The PDK used here is ASAP7 with modified .lib files: the timing, capacitance and power values were changed, while the .lef, .gds and wire RC files are unchanged. All results below are for the modified .lib, and differ from what the original PDK gives.

File: config.mk
export PLATFORM = asap7
export DESIGN_NAME = tlb_assoc
export DESIGN_NICKNAME = d
export VERILOG_FILES = /design/src/rtl/tlb_pkg.sv /design/src/rtl/tlb_cam_match.sv /design/src/rtl/tlb_assoc.sv
export SDC_FILE = /design/constraint.sdc
export NUM_CORES = 1
export LEC_CHECK = 0
export BC_NLDM_LIB_FILES = /design/modified/asap7sc7p5t_AO_RVT_FF_nldm_211120.lib /design/modified/asap7sc7p5t_INVBUF_RVT_FF_nldm_220122.lib /design/modified/asap7sc7p5t_OA_RVT_FF_nldm_211120.lib /design/modified/asap7sc7p5t_SIMPLE_RVT_FF_nldm_211120.lib /design/modified/asap7sc7p5t_SEQ_RVT_FF_nldm_220123.lib
export BUFFER_PORTS_ARGS = -buffer_cell BUFx2_ASAP7_75t_R
export CORE_MARGIN = 1.2
export CORE_UTILIZATION = 55
export CORNER = BC
export CTS_BUF_LIST = BUFx4_ASAP7_75t_R BUFx8_ASAP7_75t_R
export DETAILED_ROUTE_END_ITERATION = 10
export GPL_TIMING_DRIVEN = 0
export PLACE_DENSITY_LB_ADDON = 0.1
export SYNTH_ARGS = -nofsm -noshare
export SYNTH_HDL_FRONTEND = slang
export SYNTH_SLANG_ARGS = --single-unit
File: constraint.sdc
# times in ps, capacitances in fF
create_clock -name clk -period 439 [get_ports clk]
set_input_delay 21.95 -clock clk [delete_from_list [all_inputs] [get_ports clk]]
set_output_delay 21.95 -clock clk [all_outputs]
set_load 1 [all_outputs]
File: src/rtl/tlb_pkg.sv
// Shared types for the associative TLB: controller states, entry layout and width helpers.
package tlb_pkg;

  typedef enum logic [2:0] {
    S_IDLE,
    S_WALK,
    S_VICTIM,
    S_FILL,
    S_RESP,
    S_FLUSH
  } tlb_state_e;

  function automatic int unsigned vpn_w(input int unsigned va_w, input int unsigned off_w);
    return va_w - off_w;
  endfunction

  function automatic int unsigned ppn_w(input int unsigned pa_w, input int unsigned off_w);
    return pa_w - off_w;
  endfunction

  localparam int unsigned DEF_VA_WIDTH     = 14;
  localparam int unsigned DEF_PA_WIDTH     = 10;
  localparam int unsigned DEF_OFFSET_WIDTH = 8;
  localparam int unsigned DEF_ENTRIES      = 4;
  localparam int unsigned DEF_VPN_W        = vpn_w(DEF_VA_WIDTH, DEF_OFFSET_WIDTH);
  localparam int unsigned DEF_PPN_W        = ppn_w(DEF_PA_WIDTH, DEF_OFFSET_WIDTH);

  // Entry layout at the default address widths; tlb_assoc mirrors this layout at its own widths.
  typedef struct packed {
    logic                 valid;
    logic                 dirty;
    logic                 ref_bit;
    logic [DEF_VPN_W-1:0] vpn;
    logic [DEF_PPN_W-1:0] ppn;
  } tlb_entry_t;

  localparam tlb_entry_t RESET_ENTRY = '0;

endpackage

File: src/rtl/tlb_cam_match.sv
// Parallel VPN compare across all TLB entries; at most one valid entry can match.
module tlb_cam_match #(
  parameter int unsigned ENTRIES = 4,
  parameter int unsigned VPN_W   = 6,
  parameter int unsigned IDX_W   = $clog2(ENTRIES)
) (
  input  logic [ENTRIES-1:0] valid_i,
  input  logic [VPN_W-1:0]   tag_i [ENTRIES],
  input  logic [VPN_W-1:0]   key_i,
  output logic               hit_o,
  output logic [ENTRIES-1:0] onehot_o,
  output logic [IDX_W-1:0]   idx_o
);

  always_comb begin
    onehot_o = '0;
    idx_o    = '0;
    for (int unsigned i = 0; i < ENTRIES; i++) begin
      if (valid_i[i] && (tag_i[i] == key_i)) begin
        onehot_o[i] = 1'b1;
        idx_o       = IDX_W'(i);
      end
    end
  end

  assign hit_o = |onehot_o;

endmodule

File: src/rtl/tlb_assoc.sv
// Fully associative TLB with page-table walk handshake, clock replacement,
// dirty write-back on eviction and a sequential flush.
module tlb_assoc
  import tlb_pkg::*;
#(
  parameter int unsigned VA_WIDTH     = DEF_VA_WIDTH,
  parameter int unsigned PA_WIDTH     = DEF_PA_WIDTH,
  parameter int unsigned OFFSET_WIDTH = DEF_OFFSET_WIDTH,
  parameter int unsigned ENTRIES      = DEF_ENTRIES
) (
  input  logic                             clk,
  input  logic                             rst_n,
  input  logic                             req_valid,
  output logic                             req_ready,
  input  logic [VA_WIDTH-1:0]              req_vaddr,
  input  logic                             req_write,
  input  logic                             flush,
  output logic                             resp_valid,
  output logic [PA_WIDTH-1:0]              resp_paddr,
  output logic                             resp_hit,
  output logic                             resp_fault,
  output logic                             pt_req_valid,
  output logic [VA_WIDTH-OFFSET_WIDTH-1:0] pt_req_vpn,
  input  logic                             pt_resp_valid,
  input  logic [PA_WIDTH-OFFSET_WIDTH-1:0] pt_resp_ppn,
  input  logic                             pt_resp_fault,
  output logic                             wb_valid,
  output logic [VA_WIDTH-OFFSET_WIDTH-1:0] wb_vpn,
  output logic [PA_WIDTH-OFFSET_WIDTH-1:0] wb_ppn,
  output logic                             busy
);

  localparam int unsigned VPN_W = vpn_w(VA_WIDTH, OFFSET_WIDTH);
  localparam int unsigned PPN_W = ppn_w(PA_WIDTH, OFFSET_WIDTH);
  localparam int unsigned IDX_W = $clog2(ENTRIES);

  typedef struct packed {
    logic             valid;
    logic             dirty;
    logic             ref_bit;
    logic [VPN_W-1:0] vpn;
    logic [PPN_W-1:0] ppn;
  } entry_t;

  tlb_state_e          state_q, state_d;
  entry_t              entries_q [ENTRIES];
  entry_t              entries_d [ENTRIES];
  logic [IDX_W-1:0]    hand_q, hand_d;
  logic [IDX_W-1:0]    victim_q, victim_d;
  logic [IDX_W-1:0]    fidx_q, fidx_d;
  logic [VA_WIDTH-1:0] vaddr_q, vaddr_d;
  logic                write_q, write_d;
  logic [PPN_W-1:0]    ppn_q, ppn_d;
  logic                hit_q, hit_d;
  logic                fault_q, fault_d;

  logic [ENTRIES-1:0]  valid_vec;
  logic [VPN_W-1:0]    tag_vec [ENTRIES];
  logic                cam_hit;
  logic [ENTRIES-1:0]  cam_onehot;
  logic [IDX_W-1:0]    cam_idx;
  logic                inv_found;
  logic [IDX_W-1:0]    inv_idx;
  entry_t              wb_entry;

  always_comb begin
    for (int unsigned i = 0; i < ENTRIES; i++) begin
      valid_vec[i] = entries_q[i].valid;
      tag_vec[i]   = entries_q[i].vpn;
    end
  end

  tlb_cam_match #(
    .ENTRIES (ENTRIES),
    .VPN_W   (VPN_W),
    .IDX_W   (IDX_W)
  ) u_cam (
    .valid_i  (valid_vec),
    .tag_i    (tag_vec),
    .key_i    (req_vaddr[VA_WIDTH-1:OFFSET_WIDTH]),
    .hit_o    (cam_hit),
    .onehot_o (cam_onehot),
    .idx_o    (cam_idx)
  );

  // Downward scan so the lowest invalid index is the one that sticks.
  always_comb begin
    inv_found = 1'b0;
    inv_idx   = '0;
    for (int unsigned i = ENTRIES; i > 0; i--) begin
      if (!entries_q[i-1].valid) begin
        inv_found = 1'b1;
        inv_idx   = IDX_W'(i - 1);
      end
    end
  end

  always_ff @(posedge clk or negedge rst_n) begin
    if (!rst_n) begin
      state_q  <= S_IDLE;
      for (int unsigned i = 0; i < ENTRIES; i++) entries_q[i] <= '0;
      hand_q   <= '0;
      victim_q <= '0;
      fidx_q   <= '0;
      vaddr_q  <= '0;
      write_q  <= 1'b0;
      ppn_q    <= '0;
      hit_q    <= 1'b0;
      fault_q  <= 1'b0;
    end else begin
      state_q   <= state_d;
      entries_q <= entries_d;
      hand_q    <= hand_d;
      victim_q  <= victim_d;
      fidx_q    <= fidx_d;
      vaddr_q   <= vaddr_d;
      write_q   <= write_d;
      ppn_q     <= ppn_d;
      hit_q     <= hit_d;
      fault_q   <= fault_d;
    end
  end

  always_comb begin
    state_d   = state_q;
    entries_d = entries_q;
    hand_d    = hand_q;
    victim_d  = victim_q;
    fidx_d    = fidx_q;
    vaddr_d   = vaddr_q;
    write_d   = write_q;
    ppn_d     = ppn_q;
    hit_d     = hit_q;
    fault_d   = fault_q;
    unique case (state_q)
      S_IDLE: begin
        if (flush) begin
          fidx_d  = '0;
          state_d = S_FLUSH;
        end else if (req_valid) begin
          vaddr_d = req_vaddr;
          write_d = req_write;
          fault_d = 1'b0;
          hit_d   = cam_hit;
          if (cam_hit) begin
            for (int unsigned i = 0; i < ENTRIES; i++) begin
              if (cam_onehot[i]) begin
                entries_d[i].ref_bit = 1'b1;
                if (req_write) entries_d[i].dirty = 1'b1;
              end
            end
            ppn_d   = entries_q[cam_idx].ppn;
            state_d = S_RESP;
          end else begin
            state_d = S_WALK;
          end
        end
      end
      S_WALK: begin
        if (pt_resp_valid) begin
          if (pt_resp_fault) begin
            fault_d = 1'b1;
            state_d = S_RESP;
          end else begin
            ppn_d   = pt_resp_ppn;
            state_d = S_VICTIM;
          end
        end
      end
      S_VICTIM: begin
        if (inv_found) begin
          victim_d = inv_idx;
          state_d  = S_FILL;
        end else if (entries_q[hand_q].ref_bit) begin
          entries_d[hand_q].ref_bit = 1'b0;
          hand_d = hand_q + 1'b1;
        end else begin
          victim_d = hand_q;
          hand_d   = hand_q + 1'b1;
          state_d  = S_FILL;
        end
      end
      S_FILL: begin
        entries_d[victim_q] = '{valid:   1'b1,
                                dirty:   write_q,
                                ref_bit: 1'b1,
                                vpn:     vaddr_q[VA_WIDTH-1:OFFSET_WIDTH],
                                ppn:     ppn_q};
        state_d = S_RESP;
      end
      S_RESP: state_d = S_IDLE;
      S_FLUSH: begin
        entries_d[fidx_q] = '0;
        hand_d = '0;
        if (fidx_q == IDX_W'(ENTRIES - 1)) state_d = S_IDLE;
        else fidx_d = fidx_q + 1'b1;
      end
      default: state_d = S_IDLE;
    endcase
  end

  always_comb begin
    req_ready    = (state_q == S_IDLE);
    busy         = (state_q != S_IDLE);
    pt_req_valid = (state_q == S_WALK);
    pt_req_vpn   = pt_req_valid ? vaddr_q[VA_WIDTH-1:OFFSET_WIDTH] : '0;
    resp_valid   = (state_q == S_RESP);
    resp_hit     = resp_valid && hit_q && !fault_q;
    resp_fault   = resp_valid && fault_q;
    resp_paddr   = (resp_valid && !fault_q) ? {ppn_q, vaddr_q[OFFSET_WIDTH-1:0]} : '0;
    wb_entry     = (state_q == S_FLUSH) ? entries_q[fidx_q] : entries_q[victim_q];
    wb_valid     = ((state_q == S_FILL) || (state_q == S_FLUSH)) && wb_entry.valid && wb_entry.dirty;
    wb_vpn       = wb_valid ? wb_entry.vpn : '0;
    wb_ppn       = wb_valid ? wb_entry.ppn : '0;
  end

endmodule
File: asap7_excerpts/config.mk
# Some lines of asap7/config.mk
# The design's config.mk overrides what is set with ?=.
export DONT_USE_CELLS          = *x1p*_ASAP7* *xp*_ASAP7*
export DONT_USE_CELLS          += SDF* ICG*
export IO_PLACER_H             ?= M4
export IO_PLACER_V             ?= M5
export PLACE_DENSITY ?= 0.60
export MIN_ROUTING_LAYER       ?= M2
export MIN_CLK_ROUTING_LAYER   ?= M4
export MAX_ROUTING_LAYER       ?= M7
File: asap7_excerpts/tech.lef
# Some lines of asap7/lef/asap7_tech_1x_201209.lef
LAYER M2
  TYPE ROUTING ;
  DIRECTION HORIZONTAL ;
  WIDTH 0.018 ;
  PITCH 0.045 0.036 ;
END M2
LAYER M3
  TYPE ROUTING ;
  DIRECTION VERTICAL ;
  PITCH 0.036 ;
  WIDTH 0.018 ;
END M3
LAYER M4
  TYPE ROUTING ;
  DIRECTION HORIZONTAL ;
  PITCH 0.048 ;
  WIDTH 0.024 ;
END M4
LAYER M5
  TYPE ROUTING ;
  DIRECTION VERTICAL ;
  PITCH 0.048 ;
  WIDTH 0.024 ;
END M5
LAYER M6
  TYPE ROUTING ;
  DIRECTION HORIZONTAL ;
  PITCH 0.064 ;
  WIDTH 0.032 ;
END M6
LAYER M7
  TYPE ROUTING ;
  DIRECTION VERTICAL ;
  PITCH 0.064 ;
  WIDTH 0.032 ;
  TYPE ROUTING ;
  DIRECTION VERTICAL ;
END M7
# Some lines of asap7/lef/asap7sc7p5t_28_R_1x_220121a.lef
SITE asap7sc7p5t
  CLASS CORE ;
  SIZE 0.054 BY 0.270 ;
END asap7sc7p5t
File: asap7_excerpts/setRC.tcl
# Some lines of asap7/setRC.tcl
# kohm/um and fF/um, for estimates until the routed wires are extracted.
set_layer_rc -layer M2 -resistance 4.62311E-02 -capacitance 1.84542E-01
set_layer_rc -layer M3 -resistance 3.63251E-02 -capacitance 1.53955E-01
set_layer_rc -layer M4 -resistance 2.03083E-02 -capacitance 1.89434E-01
set_layer_rc -layer M5 -resistance 1.93005E-02 -capacitance 1.71593E-01
set_layer_rc -layer M6 -resistance 1.18619E-02 -capacitance 1.76146E-01
set_layer_rc -layer M7 -resistance 1.25311E-02 -capacitance 1.47030E-01
set_wire_rc -signal -resistance 3.23151E-02 -capacitance 1.73323E-01
set_wire_rc -clock -resistance 5.13971E-02 -capacitance 1.44549E-01
File: asap7_excerpts/modified/cells.lib
/* modified .lib (not the original values) */
/* Excerpt of the modified library that the flow read. It holds, for a selection of cell families,
   the type with the most instances after synthesis (run 1). Some cells of the worst setup path
   after layout (run 1) are included. Delay tables are given for some arcs of that path, cut to the
   rows and columns near its slews and loads. Further tables are examples, with their first few
   index points only. Units and nominal conditions, the same in each file, are given once.
   Everything else is left out. */
/* /design/modified/asap7sc7p5t_AO_RVT_FF_nldm_211120.lib (modified) */
library (asap7sc7p5t_AO_RVT_FF_nldm_211120) {
  delay_model : table_lookup;
  capacitive_load_unit (1,ff);
  leakage_power_unit : "1pW";
  time_unit : "1ps";
  voltage_unit : "1V";
  nom_voltage : 0.77;
  lu_table_template (delay_template_7x7_x1) {
    variable_1 : input_net_transition;
    variable_2 : total_output_net_capacitance;
  }
  cell (AO21x1_ASAP7_75t_R) {
    area : 0.08748;
    leakage_power () {
      value : 143.526;
    }
    pin (Y) {
      direction : output;
      function : "(A1 * A2) + (B)";
      timing () {
        related_pin : "A1";
        timing_sense : positive_unate;
        timing_type : combinational;
        cell_rise (delay_template_7x7_x1) {
          index_1 ("5, 10, 20");
          index_2 ("0.72, 1.44, 2.88");
          values ( \
            "18.2121, 21.5719, 27.5897", \
            "19.5089, 22.8741, 28.884", \
            "21.656, 25.0827, 31.1565" \
          );
        }
      }
    }
    pin (A1) {
      direction : input;
      capacitance : 0.514607;
    }
    pin (A2) {
      direction : input;
      capacitance : 0.526364;
    }
    pin (B) {
      direction : input;
      capacitance : 0.526604;
    }
  }
}
/* /design/modified/asap7sc7p5t_INVBUF_RVT_FF_nldm_220122.lib (modified) */
library (asap7sc7p5t_INVBUF_RVT_FF_nldm_211120) {
  lu_table_template (delay_template_7x7_x1) {
    variable_1 : input_net_transition;
    variable_2 : total_output_net_capacitance;
  }
  cell (BUFx2_ASAP7_75t_R) {
    area : 0.0729;
    leakage_power () {
      value : 126.989;
    }
    pin (Y) {
      direction : output;
      function : "A";
      timing () {
        related_pin : "A";
        timing_sense : positive_unate;
        timing_type : combinational;
        cell_rise (delay_template_7x7_x1) {
          index_1 ("5, 10, 20");
          index_2 ("1.44, 2.88");
          values ( \
            "14.5013, 17.1148", \
            "16.2437, 18.8505", \
            "19.3317, 21.9222" \
          );
        }
      }
    }
    pin (A) {
      direction : input;
      capacitance : 0.438552;
    }
  }
  cell (BUFx4f_ASAP7_75t_R) {
    area : 0.11664;
    pin (Y) {
      direction : output;
      function : "A";
      timing () {
        related_pin : "A";
        timing_sense : positive_unate;
        timing_type : combinational;
        cell_rise (delay_template_7x7_x1) {
          index_1 ("20, 40");
          index_2 ("2.88, 5.76, 11.52");
          values ( \
            "18.6603, 21.261, 25.8899", \
            "22.6432, 25.3288, 30.0605" \
          );
        }
      }
    }
    pin (A) {
      direction : input;
      capacitance : 0.828362;
    }
  }
  cell (INVx1_ASAP7_75t_R) {
    area : 0.04374;
    leakage_power () {
      value : 40.7702;
    }
    pin (Y) {
      direction : output;
      function : "!A";
      timing () {
        related_pin : "A";
        timing_sense : negative_unate;
        timing_type : combinational;
        cell_fall (delay_template_7x7_x1) {
          index_1 ("5, 10, 20, 40");
          index_2 ("1.44, 2.88, 5.76, 11.52");
          values ( \
            "7.71834, 11.7725, 19.843, 35.9432", \
            "9.60342, 13.7573, 21.7493, 37.8194", \
            "12.2938, 17.3743, 25.7115, 41.6668", \
            "15.7502, 22.6201, 32.9724, 49.4973" \
          );
        }
      }
    }
    pin (A) {
      direction : input;
      capacitance : 0.758925;
    }
  }
}
/* /design/modified/asap7sc7p5t_OA_RVT_FF_nldm_211120.lib (modified) */
library (asap7sc7p5t_OA_RVT_FF_nldm_211120) {
  lu_table_template (delay_template_7x7_x1) {
    variable_1 : input_net_transition;
    variable_2 : total_output_net_capacitance;
  }
  power_lut_template (power_template_7x7_x1) {
    variable_1 : input_transition_time;
    variable_2 : total_output_net_capacitance;
  }
  cell (OA211x2_ASAP7_75t_R) {
    area : 0.11664;
    leakage_power () {
      value : 150.522;
    }
    pin (Y) {
      direction : output;
      function : "(A1 * B * C) + (A2 * B * C)";
      timing () {
        related_pin : "A1";
        timing_sense : positive_unate;
        timing_type : combinational;
        cell_rise (delay_template_7x7_x1) {
          index_1 ("5, 10");
          index_2 ("1.44, 2.88, 5.76");
          values ( \
            "26.909, 30.9185, 37.5406", \
            "28.8824, 32.7588, 39.4128" \
          );
        }
      }
      internal_power () {
        related_pin : "C";
        when : "(!A1 * A2 * B)";
        rise_power (power_template_7x7_x1) {
          index_1 ("5, 10");
          index_2 ("1.44, 2.88");
          values ( \
            "0.251546, 0.258122", \
            "0.249213, 0.255566" \
          );
        }
      }
    }
    pin (A1) {
      direction : input;
      capacitance : 0.514108;
    }
    pin (A2) {
      direction : input;
      capacitance : 0.541898;
    }
    pin (B) {
      direction : input;
      capacitance : 0.415166;
    }
    pin (C) {
      direction : input;
      capacitance : 0.424898;
    }
  }
}
/* /design/modified/asap7sc7p5t_SIMPLE_RVT_FF_nldm_211120.lib (modified) */
library (asap7sc7p5t_SIMPLE_RVT_FF_nldm_250407) {
  lu_table_template (delay_template_7x7) {
    variable_1 : input_net_transition;
    variable_2 : total_output_net_capacitance;
  }
  power_lut_template (power_template_7x7) {
    variable_1 : input_transition_time;
    variable_2 : total_output_net_capacitance;
  }
  cell (AND3x1_ASAP7_75t_R) {
    area : 0.08748;
    cell_leakage_power : 111.554;
    leakage_power () {
      value : 111.554;
    }
    pin (Y) {
      direction : output;
      function : "(A * B * C)";
      timing () {
        related_pin : "A";
        timing_sense : positive_unate;
        timing_type : combinational;
        cell_rise (delay_template_7x7) {
          index_1 ("80, 160, 320");
          index_2 ("0.72, 1.44, 2.88");
          values ( \
            "36.5226, 39.9784, 45.8592", \
            "45.3218, 48.991, 54.989", \
            "57.6503, 61.7819, 68.1994" \
          );
        }
      }
    }
    pin (A) {
      direction : input;
      capacitance : 0.54879;
    }
    pin (B) {
      direction : input;
      capacitance : 0.514455;
    }
    pin (C) {
      direction : input;
      capacitance : 0.54215;
    }
  }
  cell (NAND2x1_ASAP7_75t_R) {
    area : 0.08748;
    cell_leakage_power : 91.2785;
    leakage_power () {
      value : 91.2785;
    }
    pin (Y) {
      direction : output;
      function : "(!A) + (!B)";
      timing () {
        related_pin : "B";
        timing_sense : negative_unate;
        timing_type : combinational;
        cell_rise (delay_template_7x7) {
          index_1 ("20, 40");
          index_2 ("5.76, 11.52");
          values ( \
            "40.0294, 64.4792", \
            "51.0184, 75.6046" \
          );
        }
      }
      internal_power () {
        related_pin : "B";
        rise_power (power_template_7x7) {
          index_1 ("5, 10, 20");
          index_2 ("0.72, 1.44, 2.88");
          values ( \
            "0.3341, 0.365279, 0.393807", \
            "0.304719, 0.33177, 0.363234", \
            "0.294332, 0.310515, 0.332225" \
          );
        }
      }
    }
    pin (A) {
      direction : input;
      capacitance : 1.1653;
    }
    pin (B) {
      direction : input;
      capacitance : 1.16699;
    }
  }
  cell (NOR2x1_ASAP7_75t_R) {
    area : 0.08748;
    cell_leakage_power : 45.4142;
    leakage_power () {
      value : 45.4142;
    }
    pin (Y) {
      direction : output;
      function : "(!A * !B)";
      timing () {
        related_pin : "A";
        timing_sense : negative_unate;
        timing_type : combinational;
        cell_rise (delay_template_7x7) {
          index_1 ("5, 10, 20");
          index_2 ("0.72, 1.44");
          values ( \
            "7.89409, 10.0919", \
            "9.31204, 11.58", \
            "11.1388, 13.8429" \
          );
        }
      }
    }
    pin (A) {
      direction : input;
      capacitance : 1.12212;
    }
    pin (B) {
      direction : input;
      capacitance : 1.13732;
    }
  }
  cell (OR3x1_ASAP7_75t_R) {
    area : 0.08748;
    cell_leakage_power : 139.789;
    leakage_power () {
      value : 139.789;
    }
    pin (Y) {
      direction : output;
      function : "(A) + (B) + (C)";
      timing () {
        related_pin : "A";
        timing_sense : positive_unate;
        timing_type : combinational;
        cell_fall (delay_template_7x7) {
          index_1 ("40, 80");
          index_2 ("0.72, 1.44");
          values ( \
            "42.4531, 46.676", \
            "53.0494, 57.3578" \
          );
        }
      }
    }
    pin (A) {
      direction : input;
      capacitance : 0.594862;
    }
    pin (B) {
      direction : input;
      capacitance : 0.558;
    }
    pin (C) {
      direction : input;
      capacitance : 0.588104;
    }
  }
  cell (TIEHIx1_ASAP7_75t_R) {
    area : 0.04374;
    cell_leakage_power : 1.59132;
    leakage_power () {
      value : 1.59132;
    }
    pin (H) {
      direction : output;
      function : "1";
    }
  }
  cell (XOR2x2_ASAP7_75t_R) {
    area : 0.16038;
    cell_leakage_power : 175.069;
    leakage_power () {
      value : 175.069;
    }
    pin (Y) {
      direction : output;
      function : "(A * !B) + (!A * B)";
      timing () {
        related_pin : "A";
        timing_sense : non_unate;
        timing_type : combinational;
        cell_rise (delay_template_7x7) {
          index_1 ("5, 10");
          index_2 ("1.44, 2.88");
          values ( \
            "31.6857, 35.2319", \
            "33.6984, 37.2503" \
          );
        }
      }
    }
    pin (A) {
      direction : input;
      capacitance : 0.756828;
    }
    pin (B) {
      direction : input;
      capacitance : 0.822122;
    }
  }
}
/* /design/modified/asap7sc7p5t_SEQ_RVT_FF_nldm_220123.lib (modified) */
library (asap7sc7p5t_SEQ_RVT_FF_nldm_220123) {
  lu_table_template (delay_template_7x7) {
    variable_1 : input_net_transition;
    variable_2 : total_output_net_capacitance;
  }
  power_lut_template (passive_power_template_7x1) {
    variable_1 : input_transition_time;
  }
  cell (DFFASRHQNx1_ASAP7_75t_R) {
    area : 0.37908;
    leakage_power () {
      value : 276.473;
    }
    pin (QN) {
      direction : output;
      function : "IQN";
      timing () {
        related_pin : "CLK";
        timing_sense : non_unate;
        timing_type : rising_edge;
        cell_rise (delay_template_7x7) {
          index_1 ("10, 20");
          index_2 ("0.72, 1.44");
          values ( \
            "59.2269, 64.6815", \
            "63.3969, 68.8522" \
          );
        }
      }
    }
    pin (CLK) {
      direction : input;
      capacitance : 0.427679;
      internal_power () {
        when : "(!D * !RESETN * !SETN * !QN)";
        rise_power (passive_power_template_7x1) {
          index_1 ("5, 10");
          values ( \
            "0.384675, 0.379109" \
          );
        }
      }
    }
    pin (D) {
      direction : input;
      capacitance : 0.529915;
    }
    pin (RESETN) {
      direction : input;
      capacitance : 0.682473;
    }
    pin (SETN) {
      direction : input;
      capacitance : 0.989791;
    }
    ff (IQN,IQNN) {
      clear : "!SETN";
      clocked_on : "CLK";
      next_state : "!D";
      preset : "!RESETN";
    }
  }
}
(results with the modified .lib)
# Word level (Yosys, flattened, before mapping)
# Cells that the tools add are included.
# op_classes
bitwise	7
add_sub_neg	2
n_mux	95
reduce_logical	39
n_lt_le_gt_ge	7
eq_ne	29
# ops
cell	count
binary-select mux 11 bit (select 2 bit)	4
bitwise mux 44 bit	2
two-way mux 44 bit	2
case mux 9 bit (3 select lines)	3
two-way mux 11 bit	7
two-way mux 2 bit	35
demux 11 bit (select 2 bit)	3
AND 44 bit	1
NOT 44 bit	1
case mux 2 bit (4 select lines)	4
AND reduction 8 bit	4
AND reduction 7 bit	4
two-way mux 9 bit	3
equality test 6 bit	4
two-way mux 3 bit	8
case mux 8 bit (3 select lines)	1
!= test 2 x 1 -> 1 bit (second input constant)	9
!= test 2 bit (second input constant)	8
case mux 3 bit (5 select lines)	1
two-way mux 1 bit	14
logical AND 1 bit	13
>= comparator 3 bit (second input constant)	4
two-way mux 6 bit	2
NOT 2 -> 3 bit	4
25 further kinds	38
# totals
output_inout_bits	31
regBits	72
elab_cells	208
in_bits	23

# Logic depth before layout (Yosys ltp)
# Gate-level depths: netlist (run 1).
# depth
depth_word	13
depth_mapped	11
mapped_depth_nobuf	8

# By module
# Synthesis (run 1) repeated with hierarchy kept, for this count alone.
# unflattened
cells_unflattened	578
area_unflattened_um2	76.093
# by_module_without_submodules
module	cells_per_inst	n_inst	area_each_um2	seq_area_each_um2
tlb_assoc	539	1	70.392	27.294
tlb_cam_match	39	1	5.701	0.000

# Least setup slack after synthesis (run 1)
# OpenSTA, ideal clock, no wires.
# synth_path
path_kind	register -> register
from	reg state_q[2]
to	reg entries_q[42] (netlist bit)
setup_time_ps	22.4
arrival_ps	325.0
path_stages_with_launch	12
setup_slack_ps	91.6
required_ps	416.6
path_buffers	3
cell_sequence	DFFASRHQNx1 > BUFx6f > AND2x4 > NAND2x2 > INVx4 > AND3x1 > BUFx6f > OR3x1 > OA211x2 > NAND3x1 > AO32x1 > BUFx3
# synth_via
elab_chain_cells	3
# synth_rtl
element	line_no	rtl
start, declared	tlb_assoc.sv:45	tlb_state_e state_q, state_d;
start signal, assigned	tlb_assoc.sv:111	state_q <= state_d;
zero test 3 bit *	--	
via req_ready	tlb_assoc.sv:14	output logic req_ready,
!= test 2 x 1 -> 1 bit (no line) (tied with other cells)	--	
AND reduction 8 bit (no line)	--	
end signal, assigned	tlb_assoc.sv:112	entries_q <= entries_d;
end, declared	tlb_assoc.sv:46	entry_t entries_q [ENTRIES];
# The timed path passes the listed nets; every way through them passes the cells marked *.
# A chain may end at the register's enable or synchronous reset.

# Worst setup path in the final report (run 1)
# layout_path
from	reg state_q[1]
to	out wb_vpn[0]
# layout_via
elab_chain_cells	5
# layout_rtl
element	line_no	rtl
equality test 3 bit / equality test 3 x 2 -> 1 bit (equally long branches)	tlb_assoc.sv:211, tlb_assoc.sv:212	
two-way mux 11 bit / logical OR 1 bit (equally long branches)	tlb_assoc.sv:211, tlb_assoc.sv:212	
logical AND 1 bit (2 in a row)	tlb_assoc.sv:212	wb_valid = ((state_q == S_FILL) || (state_q == S_FLUSH)) && wb_entry.valid && wb_entry.dirty;
two-way mux 6 bit *	tlb_assoc.sv:213	wb_vpn = wb_valid ? wb_entry.vpn : '0;
end, declared	tlb_assoc.sv:28	output logic [VA_WIDTH-OFFSET_WIDTH-1:0] wb_vpn,
# Mark *: on every way between the ends. The rest lies on a longest branch, timed or not.

# Cells and area after synthesis (run 1), for the excerpt's cell types
# synth_cells_by_type
cell_type	count	area_um2
DFFASRHQNx1	72	27.294
BUFx2	57	4.155
NAND2x1	53	4.636
INVx1	51	2.231
OA211x2	44	5.132
AO21x1	41	3.587
OR3x1	40	3.499
NOR2x1	39	3.412
AND3x1	27	2.362
XOR2x2	25	4.010
BUFx4f	1	0.117
TIEHIx1	1	0.044
types not in the excerpt (19)	111	13.545
all cells	562	74.023

# Cell delays on the worst setup path of the routed design (run 1)
# Extracted parasitics: loads include the wires, and delays are computed at the effective capacitance, not at the whole load.
# layout_path_start
path_kind	register -> output
launch_clock_arrival_ps	52.6
# layout_arcs
cell_type	pins	edge_in_out	wire_delay_in_ps	in_slew_ps	output_load_fF	cell_delay_ps	out_arrival_ps
DFFASRHQNx1	CLK->QN	rise->rise	0.0	19.9	0.90	64.7	117.3
BUFx4f	A->Y	rise->rise	0.1	22.1	6.69	22.1	139.4
INVx1	A->Y	rise->fall	0.9	16.0	4.07	19.1	159.5
OR3x1	B->Y	fall->fall	0.3	28.9	6.12	62.1	221.9
OR3x1	A->Y	fall->fall	1.5	58.3	1.41	51.3	274.7
NAND2x1	B->Y	fall->rise	0.1	20.9	7.43	47.2	322.0
AND3x1	A->Y	rise->rise	1.2	82.0	1.09	38.5	361.7
BUFx2	A->Y	rise->rise	0.1	16.2	1.14	17.6	379.4
# layout_capture
arrival_ps	379.5
required_ps	417.1
setup_slack_ps	37.5

(results with the modified .lib)
==> summary.txt, run 1 <==
Final layout
  – Final Core Density: 66.20%
  – Final Non-Filler Cells: 813
  – Fin nets: 747
  – Post-route cell area: 86.75 um^2
  – Antenna fix cells: 0
  – Share of post-route cells with drive strength above 1: 35.12%
  – Area added between synthesis and finish: 17.19%

Routing
  – Final ANT Viol Nets: 0
  – Wire per inst: 2.199 um
  – DRC violations left: 0
  – Final WL: 1.788 mm
  – Via density: 7.467
  – Via count: 6071
  – Initial DRC Count: 214
  – TritonRoute pass-1 iters: 4

Clock network
  – Hold-fix buffers at CTS: 28
  – CTS Buffer Depth: 2
  – Total CTS buffers: 9
  – TritonCTS clock tree: built
  – Clock sink total: 72
  – Post-CTS Setup Bufs: 0
  – H-tree Lvls: 3
  – CTS clock-pin slew for the worst setup and hold paths: 20 ps
  – Worst-skew pair later-pin latency: 53 ps
  – Root buffer cell: BUFx4
  – Post-CTS sizing: 0

Synthesis
  – Main combinational cell family by area after synthesis: compound AO/OA/AOI/OAI gates
  – Adder-cell share of the synthesized area: 0%
  – Sequential fraction of the synthesis area: 36.87%
  – Average size of a mapped cell: 0.1317 um^2
  – Mapped cell area: 74.02 um^2
  – Synth warn: 1
  – Post-synthesis instance total: 562
  – Simple-Gate Fraction of Synth Area: 23.18%
  – Compound-Gate Fraction of Synth Area: 24.94%
  – Register bit total from synthesis: 72
  – XOR/XNOR share of the synthesized area: 5.417%
  – Synth cell types: 31

Global route
  – First-pass GRT wire length: 2.786 mm
  – Largest net degree at the start of global routing: 73
  – Grt total ovfl: 0
  – Vias in the first global route: 5312
  – Total GRT Usage: 11.35%

Power and ir drop
  – Gate power share: 63.9%
  – P per Cell Area: 17910 nW/um^2
  – Leak: 68.00 nW
  – Sw Share: 37.88%
  – Total power: 1.554 mW
  – Sw power: 0.5887 mW
  – Internal power: 0.9652 mW
  – Flop pwr share: 25.8%
  – Clock group share of total power: 10.3%
  – Peak supply drop: 0.005874 V

Run status
  – Status: finished clean

Setup path
  – Crit-path cells: BUFx4f -> INVx1 -> OR3x1 -> OR3x1 -> NAND2x1 -> AND3x1 -> BUFx2
  – Startpoint types: flip-flop
  – CP arrival: 380 ps
  – Critical path's top delay family: simple AND/OR/NAND/NOR gates
  – R2R Path Start: state_q[0]
  – Crit path top cell by count: OR3x1
  – Critical Path Fanout Max: 9
  – CP endpoint kind: primary output
  – Critical path class: reg2out
  – Critical Path RT: 417 ps
  – CP max stage delay: 65 ps
  – Crit path from: state_q[1]
  – Slowest cell on the critical path: DFFASRHQNx1
  – Sum of buffers and inverters on the critical path: 3

Die
  – Initial Utilization: 56.49%
  – Num rows: 42
  – Die Y: 14.00 um
  – Core ar.: 131.0 um^2
  – I/O pin cnt: 54
  – Die width: 14.00 um
  – Die area: 196.0 um^2

STA
  – Setup ws final: 37.52 ps
  – Slew Limit Fails: 0
  – Hold WS: 5.619 ps
  – Slew HR: 25.84%
  – # setup viols final: 0
  – Fmax: 2491 MHz
  – Clk_skew: 3.568 ps
  – RSZ-0062 raised after global routing: false
  – Final Hold Vio Count: 0
  – Tcrit/Tclk final: 91.45%
  – Slew @ Worst Pin: 237.3 ps
  – Crit path time final: 401.5 ps
  – Final setup TNS: 0 ps

Worst hold path
  – Worst hold start: req_vaddr[8]
  – Hold Path Class: in2reg

Place
  – GPL Wtd Cong: 0.5836
  – Pre-CTS WS: 74.39 ps
  – Buffers on Ports: 52
  – Placed standard-cell area: 83.37 um^2
  – DP HPWL: 1.305 mm
  – Placed cells: 769

Run
  – Max_cap viols: 0
-- placed cells by master (no fill, tap or decap), types with 5 or more instances in the layout --
cell         count
OAI21x1         14
AND2x2          12
NAND2x1         53
AOI21x1          8
DFFASRHQNx1     72
OR3x1           40
TIEHIx1         72
OA21x2           9
NOR2x1          39
BUFx2          137
BUFx4            9
AO21x1          41
XOR2x2          25
AND3x1          27
AO32x1           5
INVx1           52
OAI22x1         32
OA211x2         44
AND4x1          10
-- worst register-to-register path, stage by stage (launching register included) --
cell,delay (ps)
DFFASRHQNx1,63
BUFx3,26
INVx1,32
AND3x1,44
OR2x2,42
BUFx2,33
OA222x2,48
NAND2x1,21
AO32x1,31
BUFx2,16
-- Yosys cell counts (all sizes together) --
| master | count | area [um^2] |
|---|---|---|
| TIEHI | 1 | 0.04374 |
| XOR2 | 25 | 4.010 |
| AO221 | 2 | 0.2916 |
| DFFASRHQN | 72 | 27.29 |
| OAI21 | 14 | 1.633 |
| OA31 | 1 | 0.2187 |
| NOR2 | 39 | 3.412 |
| AO21 | 41 | 3.587 |
| OA222 | 2 | 0.3499 |
| AND2 | 13 | 1.196 |
| OAI22 | 32 | 4.666 |
| AOI21 | 8 | 0.9331 |
| BUF | 62 | 4.739 |
| OR4 | 3 | 0.3062 |
| OR3 | 40 | 3.499 |
| AND3 | 27 | 2.362 |
| OA21 | 9 | 0.9185 |
| AO32 | 5 | 0.5832 |
| AND4 | 10 | 1.021 |
| NAND3 | 2 | 0.3208 |
| NAND2 | 54 | 4.782 |
| OA211 | 44 | 5.132 |
| AOI22 | 1 | 0.1458 |
| INV | 52 | 2.318 |
| OR2 | 3 | 0.2624 |
-- final timing paths --
path,slack (ps),endpoint,cells past startpoint
min in group asynchronous,6,hand_q[1],2
min reg2reg,61,entries_q[1],1
min,6,vaddr_q[8],3
max reg2reg,63,entries_q[31],9
max,38,wb_vpn[0],7
max in group asynchronous,374,entries_q[17],2
-- power by group through the flow --
stage / Clock [mW] / Combinational [mW] / Sequential, mW
floorplan: 0 / 0.837 / 0.400
global placement: 0 / 0.966 / 0.408
detailed placement: 0 / 0.975 / 0.408
CTS: 0.160 / 0.985 / 0.402
global route: 0.169 / 1.02 / 0.406
finish: 0.160 / 0.993 / 0.402
-- area by class of cell --
cell class	count	area (um^2)
sequential	72	27.29
inverter	52	2.318
fill	709	44.29
tie	72	3.149
tap	84	2.449
buffer	62	4.739
clock inverter	7	0.4228
timing repair buffer	80	5.832
multi-input combinational	375	39.63
clock buffer	9	0.9185
-- registers in the layout (all words and copies together), names as in the netlist --
| register | count |
|---|---|
| fidx_q | 2 |
| hit_q | 1 |
| fault_q | 1 |
| entries_q | 44 |
| ppn_q | 2 |
| victim_q | 2 |
| state_q | 3 |
| vaddr_q | 14 |
| write_q | 1 |
| hand_q | 2 |
-- metal layers --
metal	GRT usage [%]	vias up	wire length (um)
M3	22.83	504	888
M5	3.745	0	63
M4	3.179	64	224
M6	0	0	0
M7	0	-	0
M2	25.82	3325	611
M1	-	2178	-
-- cells by family after synthesis --
| logic type | after synthesis |
|---|---|
| and+or+nand+nor | 191 |
| DFF | 72 |
| other | 1 |
| xor gates and xnor gates | 25 |
| buffers and inverters | 114 |
| AOI/OAI and AO/OA | 159 |
(Power assumes the default switching activity.)
==> inputs of run 2 (changes only) <==
- PLACE_DENSITY: not set -> 0.88
- PLACE_DENSITY_LB_ADDON: 0.1 -> not set
(results with the modified .lib)
==> summary.txt, run 2 (synthesis results as in run 1) <==
STA
  – Fmax: 2508 MHz
  – Hold WS: 5.438 ps
  – # setup viols final: 0
  – Crit path time final: 398.8 ps
  – Slew Limit Fails: 0
  – Slew HR: 27.97%
  – RSZ-0062 raised after global routing: false
  – Final Hold Vio Count: 0
  – Final setup TNS: 0 ps
  – Tcrit/Tclk final: 90.83%
  – Slew @ Worst Pin: 230.5 ps
  – Clk_skew: 2.716 ps

Worst hold path
  – Hold Path Class: in2reg
  – Hold Path Depth: 3

Routing
  – DRC violations left: 0
  – Initial DRC Count: 239
  – Wire per inst: 2.114 um
  – TritonRoute pass-1 iters: 4
  – Via density: 7.437
  – Final ANT Viol Nets: 0
  – Via count: 6046
  – Final WL: 1.719 mm

Clock network
  – Clock sink total: 72
  – H-tree Lvls: 3
  – Worst-skew pair later-pin latency: 52 ps
  – Hold-fix buffers at CTS: 27
  – TritonCTS clock tree: built
  – Post-CTS sizing: 0
  – Root buffer cell: BUFx4
  – CTS Buffer Depth: 2
  – CTS clock-pin slew for the worst setup and hold paths: 18 ps
  – Total CTS buffers: 9
  – Post-CTS Setup Bufs: 0

Run
  – Max_cap viols: 0

Final layout
  – Max reg flops: 44
  – Top Registers: entries_q (44), vaddr_q (14), state_q (3)
  – Share of post-route cells with drive strength above 1: 34.98%
  – Final Non-Filler Cells: 813
  – Antenna fix cells: 0
  – Most common cell after layout, fill and taps aside: BUFx2
  – Most frequent cells in the layout: BUFx2 (137), DFFASRHQNx1 (72), TIEHIx1 (72), INVx1 (53), NAND2x1 (53)
  – Area added between synthesis and finish: 17.17%
  – Largest Register: entries_q
  – Final Core Density: 66.19%
  – Fin nets: 747

Place
  – Placed cells: 769
  – DP HPWL: 1.262 mm
  – GPL Wtd Cong: 0.6106
  – Buffers on Ports: 52

Setup path
  – Crit path from: state_q[1]
  – Flop-to-flop setup slack: 62 ps
  – Critical Path RT: 417 ps
  – Critical path class: reg2out
  – CP endpoint kind: primary output
  – FF-to-FF End: entries_q[42]
  – Sum of buffers and inverters on the critical path: 3
  – CP max stage delay: 64 ps
  – Critical path's top delay family: simple AND/OR/NAND/NOR gates
  – Slowest cell on the critical path: DFFASRHQNx1
  – Critical path depth: 7
  – Critical Path Fanout Max: 9
  – Crit path top cell by count: OR3x1
  – Startpoint types: flip-flop
  – CP arrival: 377 ps
  – CP endpoint: wb_vpn[5]
  – Worst r2r path cells: 11
  – Crit-path cells: BUFx4f -> INVx1 -> OR3x1 -> OR3x1 -> NAND2x1 -> AND3x1 -> BUFx2
  – R2R Path Start: state_q[2]

Die
  – Core ar.: 131.0 um^2
  – Die width: 14.00 um
  – I/O pin cnt: 54
  – Die Y: 14.00 um
  – Initial Utilization: 56.49%
  – Die area: 196.0 um^2
  – Num rows: 42

Power and ir drop
  – Sw Share: 37.73%
  – Internal power: 0.9646 mW
  – Flop pwr share: 26.0%
  – Peak supply drop: 0.006506 V
  – Clock group share of total power: 10.1%
  – Sw power: 0.5846 mW
  – Leak: 67.98 nW
  – Gate power share: 63.9%
  – P per Cell Area: 17860 nW/um^2

Global route
  – Vias in the first global route: 5443
  – First-pass GRT wire length: 2.712 mm
  – Largest net degree at the start of global routing: 73
  – Grt total ovfl: 0
  – Total GRT Usage: 10.88%

Run status
  – Status: finished clean
[run 2: changes by cell type in the layout (fill, tap and decap cells not counted)]
| cell | previous run | this run |
|---|---|---|
| INVx2 | 4 | 3 |
| INVx1 | 52 | 53 |
[run 2: worst min path at each step]
stage	end	from	slack (ps)
3_5_place_dp	vaddr_q[4]	req_vaddr[4]	40
3_3_place_gp	vaddr_q[6]	req_vaddr[6]	40
2_1_floorplan	entries_q[0]	rst_n	-4
5_1_grt	vaddr_q[9]	req_vaddr[9]	4
4_1_cts	entries_q[39]	rst_n	0.7
6_report	vaddr_q[9]	req_vaddr[9]	5
[run 2: stage by stage]
stage	power (mW)	area, um^2	setup WS [ps]
floorplan	1.237	77.13	91.59
global placement	1.365	83.37	79.48
detailed placement	1.380	83.37	73.79
CTS	1.539	86.66	45.17
global route	1.592	86.74	30.39
finish	1.549	86.74	40.24
[run 2: power by group through the flow]
stage               Combinational, mW  Sequential (mW)  Clock [mW]
finish                          0.991            0.402       0.157
global route                     1.02            0.405       0.165
CTS                             0.981            0.402       0.157
detailed placement              0.972            0.408           0
global placement                0.958            0.407           0
floorplan                       0.837            0.400           0
[run 2: cell type report]
cell class                 instances  area (um^2)
tap                               84        2.449
inverter                          52        2.318
tie                               72        3.149
clock buffer                       9       0.9185
fill                             662        44.31
multi-input combinational        375        39.63
clock inverter                     7       0.4082
timing repair buffer              80        5.832
sequential                        72        27.29
buffer                            62        4.739
[run 2: layer usage]
metal  vias up  track usage (%)  routed length [um]
M1        2178                -                   -
M2        3241            23.93                 519
M3         532            22.36                 876
M4          91            2.045                 217
M5           4            4.888                 106
M6           0                0                   0
M7           -                0                   0
[run 2: worst reg2reg max path: cells and delay by family, from the launching register on]
family / cells / stage delay (ps)
buffers and inverters: 4 / 68
and+or+nand+nor: 5 / 141
DFF: 1 / 65
AOI/OAI and AO/OA: 2 / 84
==> inputs of run 3 (changes only) <==
- ABC_AREA: not set -> 1
(results with the modified .lib)
==> summary.txt, run 3 <==
Clock network
  – H-tree Lvls: 3
  – CTS clock-pin slew for the worst setup and hold paths: 18 ps
  – Total CTS buffers: 9
  – TritonCTS clock tree: built
  – Worst-skew pair later-pin latency: 53 ps
  – Root buffer cell: BUFx4
  – CTS Buffer Depth: 2
  – Clock sink total: 72

Synthesis
  – Commonest register cell after synthesis: DFFASRHQNx1
  – Largest cells by area after synthesis: DFFASRHQNx1 (34%), NOR2x1 (9.9%), AO22x1 (7.5%)
  – Average size of a mapped cell: 0.1251 um^2
  – Commonest cells post-synth: INVx1 (103), NOR2x1 (91), DFFASRHQNx1 (72)
  – Post-synthesis instance total: 642
  – FFs w/ async S/R, synth: 100.0%
  – Synth cell types: 32
  – Synth warn: 1
  – Cell taking the most area after synthesis: DFFASRHQNx1
  – Most frequent cell after synthesis: INVx1
  – Sequential fraction of the synthesis area: 33.98%
  – Top-area cell type share of the netlist area: 33.98%
  – Register bit total from synthesis: 72
  – Mapped cell area: 80.32 um^2

Final layout
  – Most common cell after layout, fill and taps aside: BUFx2
  – Post-route cell area: 93.28 um^2
  – Antenna fix cells: 0
  – Most frequent cells in the layout: BUFx2 (124), INVx1 (104), NOR2x1 (91), DFFASRHQNx1 (72), TIEHIx1 (72)
  – Fin nets: 827
  – Top Registers: entries_q (44), vaddr_q (14), state_q (3)
  – Fillers: 736
  – Max reg flops: 44
  – Area added between synthesis and finish: 16.14%
  – Share of post-route cells with drive strength above 1: 30.28%
  – Largest Register: entries_q

Global route
  – GR Util M4: 1.785%
  – Total GRT Usage: 11.53%
  – M3 Resource Use GR: 25.53%
  – Grt total ovfl: 0
  – Gr busiest metal: M3
  – First-pass GRT wire length: 3.055 mm
  – M2 usage: 24.92%
  – Largest net degree at the start of global routing: 73
  – Vias in the first global route: 6014

Routing
  – TritonRoute pass-1 iters: 4
  – DRC violations left: 0
  – Via density: 7.269
  – Wire per inst: 2.186 um
  – Initial DRC Count: 228
  – Via count: 6520
  – Final ANT Viol Nets: 0
  – Final WL: 1.961 mm

Place
  – DP HPWL: 1.430 mm
  – Buffers on Ports: 50
  – GPL Wtd Cong: 0.6194
  – Placed standard-cell area: 89.64 um^2

Power and ir drop
  – P per Cell Area: 19410 nW/um^2
  – Peak supply drop: 0.004553 V
  – Total power: 1.811 mW
  – Leak: 68.67 nW

STA
  – Slew Limit Fails: 0
  – # setup viols final: 0
  – Crit path time final: 402.9 ps
  – Final Hold Vio Count: 0
  – Tcrit/Tclk final: 91.78%
  – Slew HR: 13.84%
  – RSZ-0062 raised after global routing: false
  – Final setup TNS: 0 ps
  – Clk_skew: 3.504 ps
  – Fmax: 2482 MHz
  – Slew @ Worst Pin: 275.7 ps

Setup path
  – CP arrival: 381 ps
  – CP max stage delay: 83 ps
  – Flop-to-flop setup slack: 103 ps
  – CP endpoint kind: primary output
  – Slowest cell on the critical path: DFFASRHQNx1
  – Critical Path Fanout Max: 8
  – Critical path class: reg2out
  – Sum of buffers and inverters on the critical path: 2
  – Critical path's top delay family: compound AO/OA/AOI/OAI gates
  – Critical Path RT: 417 ps
  – Crit-path cells: INVx1 -> NOR2x1 -> AO22x1 -> AO221x1 -> NAND2x1 -> AOI21x1 -> BUFx2
  – Startpoint types: flip-flop

Run
  – Max_cap viols: 0

Die
  – Die width: 14.48 um
  – Num rows: 44
  – Core ar.: 143.1 um^2
  – Die area: 209.8 um^2
  – Initial Utilization: 56.15%
  – I/O pin cnt: 54
  – Die Y: 14.48 um

Worst hold path
  – Hold Path Class: in2async

Run status
  – Status: finished clean
-- run 3: cell count changes after synthesis, moves of 11 or more --
cell,before,now
OA211x2,44,0
INVx1,51,103
OR3x1,40,0
OA21x2,9,47
AOI21x1,8,26
AO22x1,0,46
NAND2x1,53,20
XOR2x2,25,7
OAI22x1,32,1
XNOR2x2,0,15
NOR2x1,39,91
BUFx2,57,44
AO32x1,5,16
-- run 3: per-layer routing --
metal  routed length (um)  vias to the layer above
M7                      0                        -
M1                      -                     2360
M4                    242                       77
M6                      0                        0
M3                   1035                      569
M2                    609                     3514
M5                     73                        0
-- run 3: path summary, 6_finish.rpt --
kind | to | depth (start not counted) | start
max reg2reg | entries_q[9] | 11 | hand_q[0]
max in group asynchronous | entries_q[19] | 2 | rst_n
min reg2reg | victim_q[1] | 2 | victim_q[1]
min in group clk | vaddr_q[12] | 3 | req_vaddr[12]
min | entries_q[6] | 2 | rst_n
max | wb_ppn[1] | 7 | fidx_q[0]
-- run 3: cells by family after synthesis --
kind of cell | Yosys count | synth area share, %
xor gates and xnor gates | 22 | 4.393
DFF | 72 | 33.98
other | 1 | 0.05446
buffers and inverters | 165 | 11.71
AOI/OAI and AO/OA | 215 | 29.97
and+or+nand+nor | 167 | 19.89
-- run 3: where the power goes --
part           internal, mW  switching, mW
Combinational         0.570          0.573
Clock                0.0952         0.0805
Sequential            0.405         0.0869
Total                  1.07          0.740
-- run 3: cell type report --
cell class | count | area [um^2] | share of cell area [%]
multi-input cells | 404 | 43.58 | 46.72
flip-flops and latches | 72 | 27.29 | 29.26
repair buffers | 80 | 5.832 | 6.252
inverters | 112 | 5.118 | 5.486
plain buffers | 53 | 4.287 | 4.595
tie cells | 72 | 3.149 | 3.376
well taps | 88 | 2.566 | 2.751
clock buffers | 12 | 1.225 | 1.313
clock inverters | 4 | 0.2333 | 0.2501
-- run 3: stage by stage --
step           hold WS, ps  cells  util, %  worst slack (ps)
4_1_cts              4.514    896    65.15             39.92
6_report             3.196    897    65.21             36.09
5_1_grt              4.062    897    65.21             27.35
3_3_place_gp         39.76    851    62.66             105.6
3_5_place_dp         40.06    851    62.66             99.78
2_1_floorplan       -4.081    713        -             130.0
-- run 3: what timing repair did --
item / in CTS / in global routing
gates resized for setup: 0 / 0
hold endpoints to repair: 18 / 2
setup buffers: 0 / 0
hold buffers: 29 / 1
-- run 3: worst reg2reg max path, stage delays in order (launching register included) --
cell and delay (ps):
DFFASRHQNx1 93, INVx3 25, NOR2x1 19, AOI22x1 23
NAND2x1 19, AOI21x1 42, NOR2x2 18, BUFx6f 24
AND3x1 21, NOR2x1 11, NOR2x1 13, INVx2 8
